==> config.mk <==
export PLATFORM = asap7
export DESIGN_NAME = alu_sequencer
export DESIGN_NICKNAME = d
export VERILOG_FILES = /design/src/rtl/alu_pkg.sv /design/src/rtl/alu_sequencer_pc.sv /design/src/rtl/alu_sequencer.sv
export SDC_FILE = /design/constraint.sdc
export NUM_CORES = 1
export LEC_CHECK = 0
export BUFFER_PORTS_ARGS = -buffer_cell BUFx4_ASAP7_75t_R
export CORE_ASPECT_RATIO = 0.8
export CORE_MARGIN = 0.5
export CORE_UTILIZATION = 51
export CORNER = TC
export CTS_CLUSTER_DIAMETER = 25
export DETAILED_ROUTE_END_ITERATION = 12
export HOLD_SLACK_MARGIN = 3.0
export PLACE_DENSITY = 0.77
export SYNTH_ARGS = -nofsm -noshare
export SYNTH_HDL_FRONTEND = slang
export SYNTH_SLANG_ARGS = --single-unit
==> constraint.sdc <==
# times in ps, capacitances in fF
create_clock -name clk -period 280 [get_ports clk]
set_input_delay 14 -clock clk [delete_from_list [all_inputs] [get_ports clk]]
set_output_delay 14 -clock clk [all_outputs]
set_load 0.5 [all_outputs]
==> src/rtl/alu_pkg.sv <==
// Shared definitions for the lab ALU and its micro-sequencer.
// ALU command codes, sequencer opcodes and FSM state encoding.
package alu_pkg;

  localparam logic [2:0] ALU_PASS_A = 3'b000;
  localparam logic [2:0] ALU_CMP    = 3'b001;
  localparam logic [2:0] ALU_PASS_B = 3'b010;
  localparam logic [2:0] ALU_ADD    = 3'b011;
  localparam logic [2:0] ALU_NAND   = 3'b100;

  localparam logic [3:0] OP_NOP   = 4'h0;
  localparam logic [3:0] OP_LDI   = 4'h1;
  localparam logic [3:0] OP_ADDI  = 4'h2;
  localparam logic [3:0] OP_CMPI  = 4'h3;
  localparam logic [3:0] OP_NANDI = 4'h4;
  localparam logic [3:0] OP_OUT   = 4'h5;
  localparam logic [3:0] OP_JMP   = 4'h6;
  localparam logic [3:0] OP_JC    = 4'h7;
  localparam logic [3:0] OP_JZ    = 4'h8;
  localparam logic [3:0] OP_HALT  = 4'h9;

  typedef enum logic [2:0] {
    S_IDLE,
    S_FETCH,
    S_EXEC,
    S_OUT_WAIT,
    S_HALT
  } state_t;

endpackage

==> src/rtl/alu_sequencer_pc.sv <==
// Program counter: clear, load, increment with wrap.
// Ports: clk, rst, clr, load, inc, din -> pc.
module program_counter #(
  parameter int W = 4
) (
  input  logic         clk,
  input  logic         rst,
  input  logic         clr,
  input  logic         load,
  input  logic         inc,
  input  logic [W-1:0] din,
  output logic [W-1:0] pc
);

  always_ff @(posedge clk or posedge rst) begin
    if (rst)       pc <= '0;
    else if (clr)  pc <= '0;
    else if (load) pc <= din;
    else if (inc)  pc <= pc + 1'b1;
  end

endmodule

==> src/rtl/alu_sequencer.sv <==
// Micro-sequencer driving an external 4-bit ALU from program memory.
// Ports: start/halted control, imem fetch handshake, ALU drive/return, out port.
module alu_sequencer
  import alu_pkg::*;
#(
  parameter int ADDR_W = 4,
  parameter int DATA_W = 4
) (
  input  logic              clk,
  input  logic              reset,
  input  logic              start,
  output logic              imem_req,
  output logic [ADDR_W-1:0] imem_addr,
  input  logic              imem_ready,
  input  logic [7:0]        imem_data,
  output logic [2:0]        alu_cmd,
  output logic [DATA_W-1:0] alu_a,
  output logic [DATA_W-1:0] alu_b,
  input  logic [DATA_W-1:0] alu_result,
  input  logic              alu_carry,
  input  logic              alu_zero,
  output logic [DATA_W-1:0] out_data,
  output logic              out_valid,
  input  logic              out_ready,
  output logic              halted
);

  state_t            state, nxt;
  logic [7:0]        ir;
  logic [DATA_W-1:0] acc;
  logic              flag_c, flag_z;
  logic [ADDR_W-1:0] pc, pc_din;
  logic              pc_clr, pc_ld, pc_inc;
  logic              ir_ld, acc_ld, flg_ld, out_ld;
  logic [3:0]        op, imm;

  assign op  = ir[7:4];
  assign imm = ir[3:0];

  program_counter #(.W(ADDR_W)) u_pc (
    .clk  (clk),
    .rst  (reset),
    .clr  (pc_clr),
    .load (pc_ld),
    .inc  (pc_inc),
    .din  (pc_din),
    .pc   (pc)
  );

  // Handshake outputs decode straight from state so reset
  // drops them without waiting for a clock edge.
  assign imem_req  = (state == S_FETCH);
  assign imem_addr = pc;
  assign out_valid = (state == S_OUT_WAIT);
  assign halted    = (state == S_IDLE) || (state == S_HALT);
  assign alu_a     = acc;

  always_ff @(posedge clk or posedge reset) begin
    if (reset) state <= S_IDLE;
    else       state <= nxt;
  end

  always_comb begin
    nxt     = state;
    pc_clr  = 1'b0;
    pc_ld   = 1'b0;
    pc_inc  = 1'b0;
    ir_ld   = 1'b0;
    acc_ld  = 1'b0;
    flg_ld  = 1'b0;
    out_ld  = 1'b0;
    alu_cmd = ALU_PASS_A;
    alu_b   = '0;
    pc_din  = ADDR_W'(imm);
    unique case (state)
      S_IDLE, S_HALT: begin
        if (start) begin
          pc_clr = 1'b1;
          nxt    = S_FETCH;
        end
      end
      S_FETCH: begin
        if (imem_ready) begin
          ir_ld = 1'b1;
          nxt   = S_EXEC;
        end
      end
      S_EXEC: begin
        alu_b  = DATA_W'(imm);
        pc_inc = 1'b1;
        nxt    = S_FETCH;
        unique case (1'b1)
          (op == OP_LDI): begin
            alu_cmd = ALU_PASS_B;
            acc_ld  = 1'b1;
          end
          (op == OP_ADDI): begin
            alu_cmd = ALU_ADD;
            acc_ld  = 1'b1;
            flg_ld  = 1'b1;
          end
          (op == OP_CMPI): begin
            alu_cmd = ALU_CMP;
            flg_ld  = 1'b1;
          end
          (op == OP_NANDI): begin
            alu_cmd = ALU_NAND;
            acc_ld  = 1'b1;
          end
          (op == OP_OUT): begin
            out_ld = 1'b1;
            nxt    = S_OUT_WAIT;
          end
          (op == OP_JMP): begin
            pc_inc = 1'b0;
            pc_ld  = 1'b1;
          end
          (op == OP_JC): begin
            pc_inc = !flag_c;
            pc_ld  = flag_c;
          end
          (op == OP_JZ): begin
            pc_inc = !flag_z;
            pc_ld  = flag_z;
          end
          (op == OP_HALT): nxt = S_HALT;
          default: ;
        endcase
      end
      S_OUT_WAIT: begin
        if (out_ready) nxt = S_FETCH;
      end
      default: nxt = S_IDLE;
    endcase
  end

  always_ff @(posedge clk or posedge reset) begin
    if (reset) begin
      ir       <= '0;
      acc      <= '0;
      flag_c   <= 1'b0;
      flag_z   <= 1'b0;
      out_data <= '0;
    end else begin
      if (ir_ld)  ir <= imem_data;
      if (acc_ld) acc <= alu_result;
      if (flg_ld) begin
        flag_c <= alu_carry;
        flag_z <= alu_zero;
      end
      if (out_ld) out_data <= acc;
    end
  end

endmodule

==> summary.txt, run 1 <==
Status
  – Status: complete, no violations

Critical path
  – Critical path's slowest cell: DFFASRHQNx1
  – FF-to-FF path depth: 6
  – CP Cell Sequence: BUFx6f > NAND3x1 > OR4x1 > INVx2 > BUFx4
  – Worst r2r src: ir[5]$_DFFE_PP0P_
  – CP max FO: 4
  – Crit Path Category: flip-flop to primary output
  – Worst Path Arrival: 249 ps
  – R2R Setup Slk: 20 ps
  – Critical Path RT: 266 ps
  – CP endpoint kind: primary output
  – Startpoint types: flip-flop
  – Reg2Reg Capture Point: state[1]$_DFFE_PP0P_
  – Largest stage delay, worst path: 75 ps

GRT
  – M4 Use GR: 2.77%
  – GR Overflow Total: 0
  – Vias in the first global route: 1712
  – Largest net degree at the start of global routing: 26
  – GR peak layer: M2
  – Grt M2 use: 25.3%
  – First-pass GRT wire length: 739 um
  – Grt M3 use: 18.5%
  – Total Routing Usage GR: 9.76%

Power and ir drop
  – Sw Pwr: 0.214 mW
  – Net switching share of the total power: 36.0%
  – Worst VDD drop: 6.97 mV
  – Pint: 0.381 mW
  – Pwr/cell area: 19400 nW/um^2
  – LEAKAGE: 24.5 nW
  – Clock power frac: 7.6%
  – Share of power burned in registers: 32.2%
  – Total power: 0.596 mW
  – Gate power share: 60.2%

Die
  – Core ar.: 41.9 sq um
  – I/O pin cnt: 41
  – Die Wd: 8.45 um
  – Chip Height: 6.96 um
  – Die area: 58.9 sq um
  – Starting Density: 54.0%
  – Placement row count: 21

Placed design
  – Port bufs: 40
  – Placer Congestion: 0.539
  – Placed wire-length estimate: 303 um

Worst hold path
  – Hold Crit Class: primary input to flip-flop
  – Min-delay src: imem_ready
  – Worst Hold End: state[0]$_DFFE_PP0P_
  – Hold depth: 4

STA
  – # setup viols final: 0
  – Count of pins over their slew limit: 0
  – Setup_tns: 0 ps
  – Slew @ Worst Pin: 207 ps
  – Layout Skew: 4.56 ps
  – Slew margin rel.: 35.3%
  – Unrepaired setup endpoints after global routing: false
  – Final hold violation count: 0
  – Period utilization: 93.9%
  – Fmax: 3800 MHz
  – Min cycle time layout: 263 ps

Routing
  – Vias per cell: 6.11
  – Routed vias: 1815
  – Final ANT Viol Nets: 0
  – DRT Wirelength: 434 um
  – WL/cell: 1.46 um
  – Initial DRT Pass Iterations: 2
  – Starting DRT DRC Count: 30
  – DRC: 0

Synth
  – Main area contributors after synthesis: DFFASRHQNx1, OA21x2, BUFx6f
  – Predominant post-synthesis flop cell: DFFASRHQNx1
  – Synth area leader: DFFASRHQNx1
  – Synthesis Warnings: 1
  – Seq/Total Area, Yosys: 41.8%
  – Synth top area share: 41.8%
  – Seq cells post-synth: 25
  – Commonest cells post-synth: DFFASRHQNx1, INVx1, OA21x2
  – Synthesized area: 22.7 sq um
  – Average footprint of a synthesized cell: 0.141 sq um
  – Post-synthesis cell count: 161
  – Asr flop ratio synth: 100%
  – Netlist cell types: 38

Clock tree
  – Clk sinks: 25
  – Num CTS Buffers: 3
  – H-tree Lvls: 1
  – Clk buf depth: 2
  – Clock transition at path regs: 40 ps
  – Root buffer cell: BUFx2
  – CTS tree: done
  – Worst-skew pair later-pin latency: 50 ps

Layout
  – Antenna diodes: 0
  – Area Overhead vs Synth: 35.3%
  – Layout cell share with drive strength beyond 1: 52.2%
  – Final nets: 275

Run
  – Max Cap Viol: 0
-- cell type report --
class                           instances  area (sq um)
Clock buffer                            4         0.292
Fill cell                             216          11.3
Inverter                               28          1.30
Multi-Input combinational cell         94          10.1
Sequential cell                        25          9.48
Tap cell                               42          1.22
Tie cell                               25          1.09
Timing Repair Buffer                   79          7.17
-- power by group through the flow --
| stage | Combinational, mW | Clock (mW) | Sequential [mW] |
|---|---|---|---|
| 3_5_place_dp | 0.300 | 0 | 0.211 |
| 2_1_floorplan | 0.272 | 0 | 0.188 |
| 5_1_grt | 0.375 | 0.0498 | 0.194 |
| 3_3_place_gp | 0.297 | 0 | 0.210 |
| 4_1_cts | 0.346 | 0.0467 | 0.196 |
| 6_report | 0.359 | 0.0452 | 0.192 |
-- placed cells by master (no fill, tap or decap), drive strengths merged, types with 5 or more instances in the layout --
master	netlist	final
OR3	6	6
DFFASRHQN	25	25
TIEHI	1	25
OA21	21	21
INV	28	28
AND3	11	11
BUF	13	83
AND2	5	5
OR4	5	5
NAND2	10	10
AND4	7	7
AO21	5	5
-- cells by family after synthesis --
logic type | count (synthesis) | share of synthesized area (%)
AO/OA/AOI/OAI | 38 | 19.9
XOR/XNOR | 3 | 2.19
buffers and inverters | 41 | 13.5
flip-flops | 25 | 41.8
other | 1 | 0.193
AND/OR/NAND/NOR | 53 | 22.4
-- registers in the layout, indices dropped and copies added, names as in the netlist --
signal,flops
alu_a,4
flag_c,1
flag_z,1
ir,8
out_data,4
state,3
u_pc.pc,4
-- worst max-delay path: cells and delay by family, from the launching register on --
family	cells	cell delay, ps
simple gates	2	60
flops	1	75
buf+inv	3	64
-- per-layer routing --
metal | wire, um | vias to the layer above
M4 | 41 | 27
M2 | 173 | 974
M7 | 0 | -
M3 | 205 | 109
M1 | - | 705
M6 | 0 | 0
M5 | 14 | 0
-- worst max path at each step --
stage                              start                      to  slack, ps  depth (start not counted)
detailed placement  state[0]$_DFFE_PP0P_    alu_a[1]$_DFFE_PP0P_         35                          4
floorplan              ir[4]$_DFFE_PP0P_  u_pc.pc[1]$_DFFE_PP0P_         57                          5
global placement    state[2]$_DFFE_PP0P_    alu_a[1]$_DFFE_PP0P_         37                          4
finish              state[0]$_DFFE_PP0P_              alu_cmd[0]         17                          5
global route        state[0]$_DFFE_PP0P_              alu_cmd[0]          8                          5
CTS                 state[1]$_DFFE_PP0P_              alu_cmd[1]          1                          3
-- repair_timing --
action	in CTS	in global routing
pin swaps	0	0
gates resized for setup	1	2
setup buffers	8	2
hold buffers	26	0
endpoints found under the hold margin	17	0
endpoints found under the setup margin	2	3
-- metrics by stage --
| stage | util (%) | cells | instance area, sq um | hold WS, ps | worst slack (ps) |
|---|---|---|---|---|---|
| 3_3_place_gp | 65.6 | 257 | 27.5 | 48.6 | 37.4 |
| 4_1_cts | 72.6 | 295 | 30.5 | 6.58 | 1.17 |
| 6_report | 73.1 | 297 | 30.7 | 9.31 | 17.0 |
| 5_1_grt | 73.1 | 297 | 30.7 | 6.07 | 8.35 |
| 2_1_floorplan | - | 185 | 23.7 | 22.5 | 57.3 |
| 3_5_place_dp | 65.6 | 257 | 27.5 | 48.8 | 35.4 |
No activity file was read; power rests on OpenSTA's default activity.
==> inputs of run 2 (changes only) <==
Clock period 280 ps to 300 ps, I/O delays scaled along.
==> run 2 against run 1 <==
Non-clock buffer count decreased by 6; critical path type unchanged; combinational power decreased by 17%; cell count decreased by 2.0%; first-iteration DRC count decreased by 67%; register-to-register slack improved by 21 ps; wire length decreased by 1.4%; sequential cell count unchanged; critical endpoint is now alu_cmd[2]; die area unchanged; sequential power about the same; clock power increased by 22%; total power decreased by 8.6%.
==> summary.txt, run 2 (synthesis results as in run 1) <==
Clock tree
  – CTS tree: done
  – Num CTS Buffers: 3 (unchanged)
  – Clk buf depth: 2 (unchanged)
  – Clk sinks: 25 (unchanged)
  – Root buffer cell: BUFx2
  – H-tree Lvls: 1 (unchanged)
  – Worst-skew pair later-pin latency: 51 ps (about the same)
  – Clock transition at path regs: 44 ps (+4 ps)

Placed design
  – Placed wire-length estimate: 318 um (+4.8%)
  – Placer Congestion: 0.529 (-1.8%)
  – Port bufs: 40 (unchanged)

Layout
  – Biggest register: ir
  – Final nets: 269 (-2.2%)
  – Number of flip-flops in the largest register: 8 (unchanged)
  – Layout cell share with drive strength beyond 1: 49.8% (-2.4 points)
  – Commonest non-fill, non-tap cell in the layout: BUFx4
  – Most frequent cells in the layout: BUFx4, BUFx2, INVx1, DFFASRHQNx1, TIEHIx1
  – Filler instances: 222 (+2.8%)
  – Area Overhead vs Synth: 33.1%
  – Final core occ: 71.9% (-1.2 points)
  – Antenna diodes: 0 (unchanged)

Routing
  – DRC: 0 (unchanged)
  – WL/cell: 1.47 um (+0.65%)
  – Starting DRT DRC Count: 10 (-67%)
  – Vias per cell: 6.05 (-1.0%)
  – Final ANT Viol Nets: 0 (unchanged)
  – Initial DRT Pass Iterations: 3 (+1)
  – Routed vias: 1760 (-3.0%)
  – DRT Wirelength: 428 um (-1.4%)

Die
  – Starting Density: 54.0% (unchanged)
  – Die area: 58.9 sq um (unchanged)
  – Chip Height: 6.96 um (unchanged)
  – Placement row count: 21 (unchanged)
  – Core ar.: 41.9 sq um (unchanged)
  – I/O pin cnt: 41 (unchanged)
  – Die Wd: 8.45 um (unchanged)

Power and ir drop
  – Worst VDD drop: 6.01 mV (-14%)
  – LEAKAGE: 24.0 nW (-2.2%)
  – Pwr/cell area: 18000 nW/um^2 (-7.1%)

Critical path
  – CP max FO: 9 (+5)
  – Worst Path Arrival: 275 ps (+26 ps)
  – Critical Path RT: 285 ps (+19 ps)
  – Startpoint types: flip-flop
  – Crit Path Category: flip-flop to primary output
  – R2R Setup Slk: 41 ps (+21 ps)
  – CP endpoint kind: primary output

STA
  – Min cycle time layout: 290 ps
  – Fmax: 3450 MHz
  – Final hold violation count: 0 (unchanged)
  – Hold_ws: 8.74 ps (-0.562 ps)
  – Slew margin rel.: 35.3% (about the same)
  – Layout Skew: 4.82 ps (+0.263 ps)
  – Unrepaired setup endpoints after global routing: false
  – # setup viols final: 0 (unchanged)
  – Period utilization: 96.6%
  – Setup_tns: 0 ps (unchanged)
  – Slew @ Worst Pin: 207 ps (+0.104 ps)
  – Count of pins over their slew limit: 0 (unchanged)

GRT
  – Total Routing Usage GR: 9.46% (-0.30 points)
  – Vias in the first global route: 1614 (-5.7%)
  – First-pass GRT wire length: 716 um (-3.1%)
  – Largest net degree at the start of global routing: 26 (unchanged)
  – GR Overflow Total: 0 (unchanged)

Status
  – Status: complete, no violations

Run
  – Max Cap Viol: 0 (unchanged)

Worst hold path
  – Hold Crit Class: primary input to flip-flop
run 2: worst paths after layout:
path	startpoint	end	depth (start not counted)
worst max-delay path	ir[5]$_DFFE_PP0P_	alu_cmd[2]	3
worst min-delay path	imem_ready	state[0]$_DFFE_PP0P_	4
worst max register to register	state[2]$_DFFE_PP0P_	ir[3]$_DFFE_PP0P_	5
worst min register to register	ir[2]$_DFFE_PP0P_	ir[2]$_DFFE_PP0P_	2
max in group asynchronous	reset	flag_c$_DFFE_PP0P_	2
min in group asynchronous	reset	out_data[3]$_DFFE_PP0P_	2
run 2: where the power goes:
| part | switching (mW) | internal, mW | total (mW) |
|---|---|---|---|
| clock network | 0.0308 | 0.0244 | 0.0552 |
| logic | 0.128 | 0.171 | 0.299 |
| registers | 0.0383 | 0.151 | 0.190 |
| total | 0.197 | 0.347 | 0.544 |
run 2: critical path, stage by stage (launching register included):
cell,delay [ps]
DFFASRHQNx1,97
AND2x2,36
AND4x1,53
BUFx4,37
run 2: timing repair:
action / in CTS / in global routing
gates resized for setup: 0 / 0
setup endpoints to repair: 2 / 0
setup buffers: 1 / 0
hold buffers: 25 / 1
hold endpoints to repair: 17 / 1
run 2: cell type report:
| cell class | count | area (sq um) | area share (%) |
|---|---|---|---|
| clock buffer | 4 | 0.423 | 1.40 |
| inverter | 28 | 1.28 | 4.25 |
| multi-input combinational | 94 | 10.1 | 33.4 |
| sequential | 25 | 9.48 | 31.4 |
| tap | 42 | 1.22 | 4.06 |
| tie | 25 | 1.09 | 3.62 |
| timing repair buffer | 73 | 6.59 | 21.8 |
run 2: per-stage QoR:
step / worst slack [ps] / std cells / area, sq um / power, mW
after floorplan: 77.3 / 185 / 23.7 / 0.429
after global placement: 47.5 / 260 / 27.8 / 0.480
after detailed placement: 42.9 / 260 / 27.8 / 0.484
after CTS: 10.8 / 290 / 30.1 / 0.544
after global routing: 1.87 / 291 / 30.2 / 0.564
final: 10.3 / 291 / 30.2 / 0.544
run 2: per-layer routing:
metal,routed length [um],track usage [%],vias up
M6,0,0,0
M2,177,25.4,935
M1,-,-,694
M5,16,2.30,0
M3,194,16.8,105
M7,0,0,-
M4,39,2.70,26
==> inputs of run 3 (changes only) <==
Settings changed: CORE_MARGIN 0.5 to unset.
==> run 3 against run 2 <==
Sequential share of layout area decreased by 0.14 points; wire length is 10% higher; sequential power is essentially flat; global-route usage shrank 1.7 points; highest routed layer unchanged.
==> summary.txt, run 3 (synthesis results as in run 1) <==
Status
  – Status: complete, no violations

GRT
  – Largest net degree at the start of global routing: 26 (unchanged)
  – GR Overflow Total: 0 (unchanged)
  – Total Routing Usage GR: 7.78% (-1.7 points)
  – Vias in the first global route: 1713 (+6.1%)
  – First-pass GRT wire length: 755 um (+5.4%)

Critical path
  – Worst Path Arrival: 277 ps (+2 ps)
  – Crit Path Category: flip-flop to primary output
  – CP max FO: 7 (-2)
  – CP endpoint kind: primary output
  – Critical Path RT: 285 ps (about the same)
  – Startpoint types: flip-flop

Die
  – Die Wd: 9.45 um (+12%)
  – Core ar.: 41.9 sq um (unchanged)
  – Chip Height: 7.96 um (+14%)
  – Placement row count: 21 (unchanged)
  – Starting Density: 54.0% (unchanged)
  – I/O pin cnt: 41 (unchanged)
  – Die area: 75.3 sq um (+28%)

STA
  – Period utilization: 97.3% (+0.73 points)
  – Slew @ Worst Pin: 205 ps (-1.88 ps)
  – Layout Skew: 5.53 ps (+0.701 ps)
  – Hold_ws: 4.19 ps (-4.55 ps)
  – Fmax: 3430 MHz (-0.75%)
  – Min cycle time layout: 292 ps (+2.19 ps)
  – Slew margin rel.: 35.8% (+0.59 points)
  – Final hold violation count: 0 (unchanged)
  – Count of pins over their slew limit: 0 (unchanged)
  – Setup_tns: 0 ps (unchanged)
  – Unrepaired setup endpoints after global routing: false
  – # setup viols final: 0 (unchanged)

Routing
  – DRT Wirelength: 471 um (+10%)
  – WL/cell: 1.61 um (+9.3%)
  – DRC: 0 (unchanged)
  – Routed vias: 1841 (+4.6%)
  – Final ANT Viol Nets: 0 (unchanged)
  – Vias per cell: 6.28 (+3.9%)
  – Initial DRT Pass Iterations: 2 (-1)
  – Starting DRT DRC Count: 34 (+24)

Clock tree
  – Clk buf depth: 2 (unchanged)
  – Worst-skew pair later-pin latency: 50 ps (about the same)
  – Num CTS Buffers: 3 (unchanged)
  – Clock transition at path regs: 42 ps (-2 ps)
  – CTS tree: done
  – Root buffer cell: BUFx2
  – Clk sinks: 25 (unchanged)
  – H-tree Lvls: 1 (unchanged)

Layout
  – Antenna diodes: 0 (unchanged)
  – Number of flip-flops in the largest register: 8 (unchanged)
  – Area Overhead vs Synth: 33.7%
  – Layout cell share with drive strength beyond 1: 50.6% (+0.80 points)
  – Biggest register: ir
  – Cell area after layout: 30.3 sq um (+0.43%)
  – Final nets: 271 (+0.74%)
  – Most frequent cells in the layout: BUFx4, BUFx2, INVx1, DFFASRHQNx1, TIEHIx1
  – Commonest non-fill, non-tap cell in the layout: BUFx4

Placed design
  – Placed wire-length estimate: 351 um (+10%)
  – Cell area after placement: 27.6 sq um (-0.63%)
  – Placer Congestion: 0.554 (+4.8%)
  – Port bufs: 40 (unchanged)

Power and ir drop
  – Worst VDD drop: 5.52 mV (-8.2%)
  – Pwr/cell area: 18100 nW/um^2 (+0.33%)
  – Total power: 0.548 mW (+0.76%)
  – LEAKAGE: 24.0 nW (+0.30%)

Run
  – Max Cap Viol: 0 (unchanged)

Worst hold path
  – Hold Crit Class: primary input to flip-flop
-- run 3: changes by cell type in the layout (fill, tap and decap cells not counted) --
cell,delta
BUFx10,-1
BUFx6f,+1
AND4x1,-1
BUFx3,+2
AND4x2,+1
-- run 3: metal layers --
layer / wire length (um) / share of wire, % / track usage [%] / vias up
M1: - / - / - / 698
M2: 171 / 36 / 17.2 / 983
M3: 231 / 49 / 16.3 / 134
M4: 48 / 10 / 2.85 / 26
M5: 19 / 4.0 / 1.57 / 0
M6: 0 / 0 / 0 / 0
M7: 0 / 0 / 0 / -
-- run 3: layout make-up --
cell class                 instances  area [sq um]
multi-input combinational         94          10.1
tap                               42          1.22
timing repair buffer              75          6.84
inverter                          28          1.28
clock buffer                       4         0.292
tie                               25          1.09
sequential                        25          9.48
fill                             219          11.6
-- run 3: worst max-delay path, stage by stage, from the launching register on --
cell	delay, ps
DFFASRHQNx1	73
BUFx3	32
AND3x1	30
AND4x1	53
BUFx4	37
-- run 3: report_power, final --
group	leakage [nW]	switching (mW)	internal, mW
Clock	0.273	0.0287	0.0137
Combinational	19.5	0.135	0.182
Sequential	4.27	0.0376	0.152
-- run 3: path summary, 6_finish.rpt --
| kind | startpoint | endpoint | slack [ps] | depth (start not counted) |
|---|---|---|---|---|
| max in group asynchronous | reset | ir[2]$_DFFE_PP0P_ | 245 | 2 |
| worst max-delay path | state[2]$_DFFE_PP0P_ | alu_cmd[1] | 8 | 4 |
| worst min register to register | ir[1]$_DFFE_PP0P_ | ir[1]$_DFFE_PP0P_ | 68 | 2 |
| worst max register to register | state[0]$_DFFE_PP0P_ | ir[0]$_DFFE_PP0P_ | 27 | 4 |
| worst min-delay path | out_ready | state[1]$_DFFE_PP0P_ | 4 | 4 |
| min in group asynchronous | reset | out_data[0]$_DFFE_PP0P_ | 17 | 2 |
-- run 3: what timing repair did --
action / 4_1_cts / 5_1_grt
setup endpoints to repair: 0 / 2
endpoints found under the hold margin: 15 / 8
hold buffers: 17 / 8
gates resized for setup: 0 / 1
setup buffers: 0 / 6
-- run 3: metrics by stage --
stage | instances | util (%) | worst slack, ps
after global placement | 258 | 65.8 | 50.5
after detailed placement | 258 | 65.8 | 43.3
after floorplan | 185 | - | 77.3
final | 293 | 72.3 | 8.10
after CTS | 279 | 69.4 | 3.88
after global routing | 293 | 72.3 | 0.565
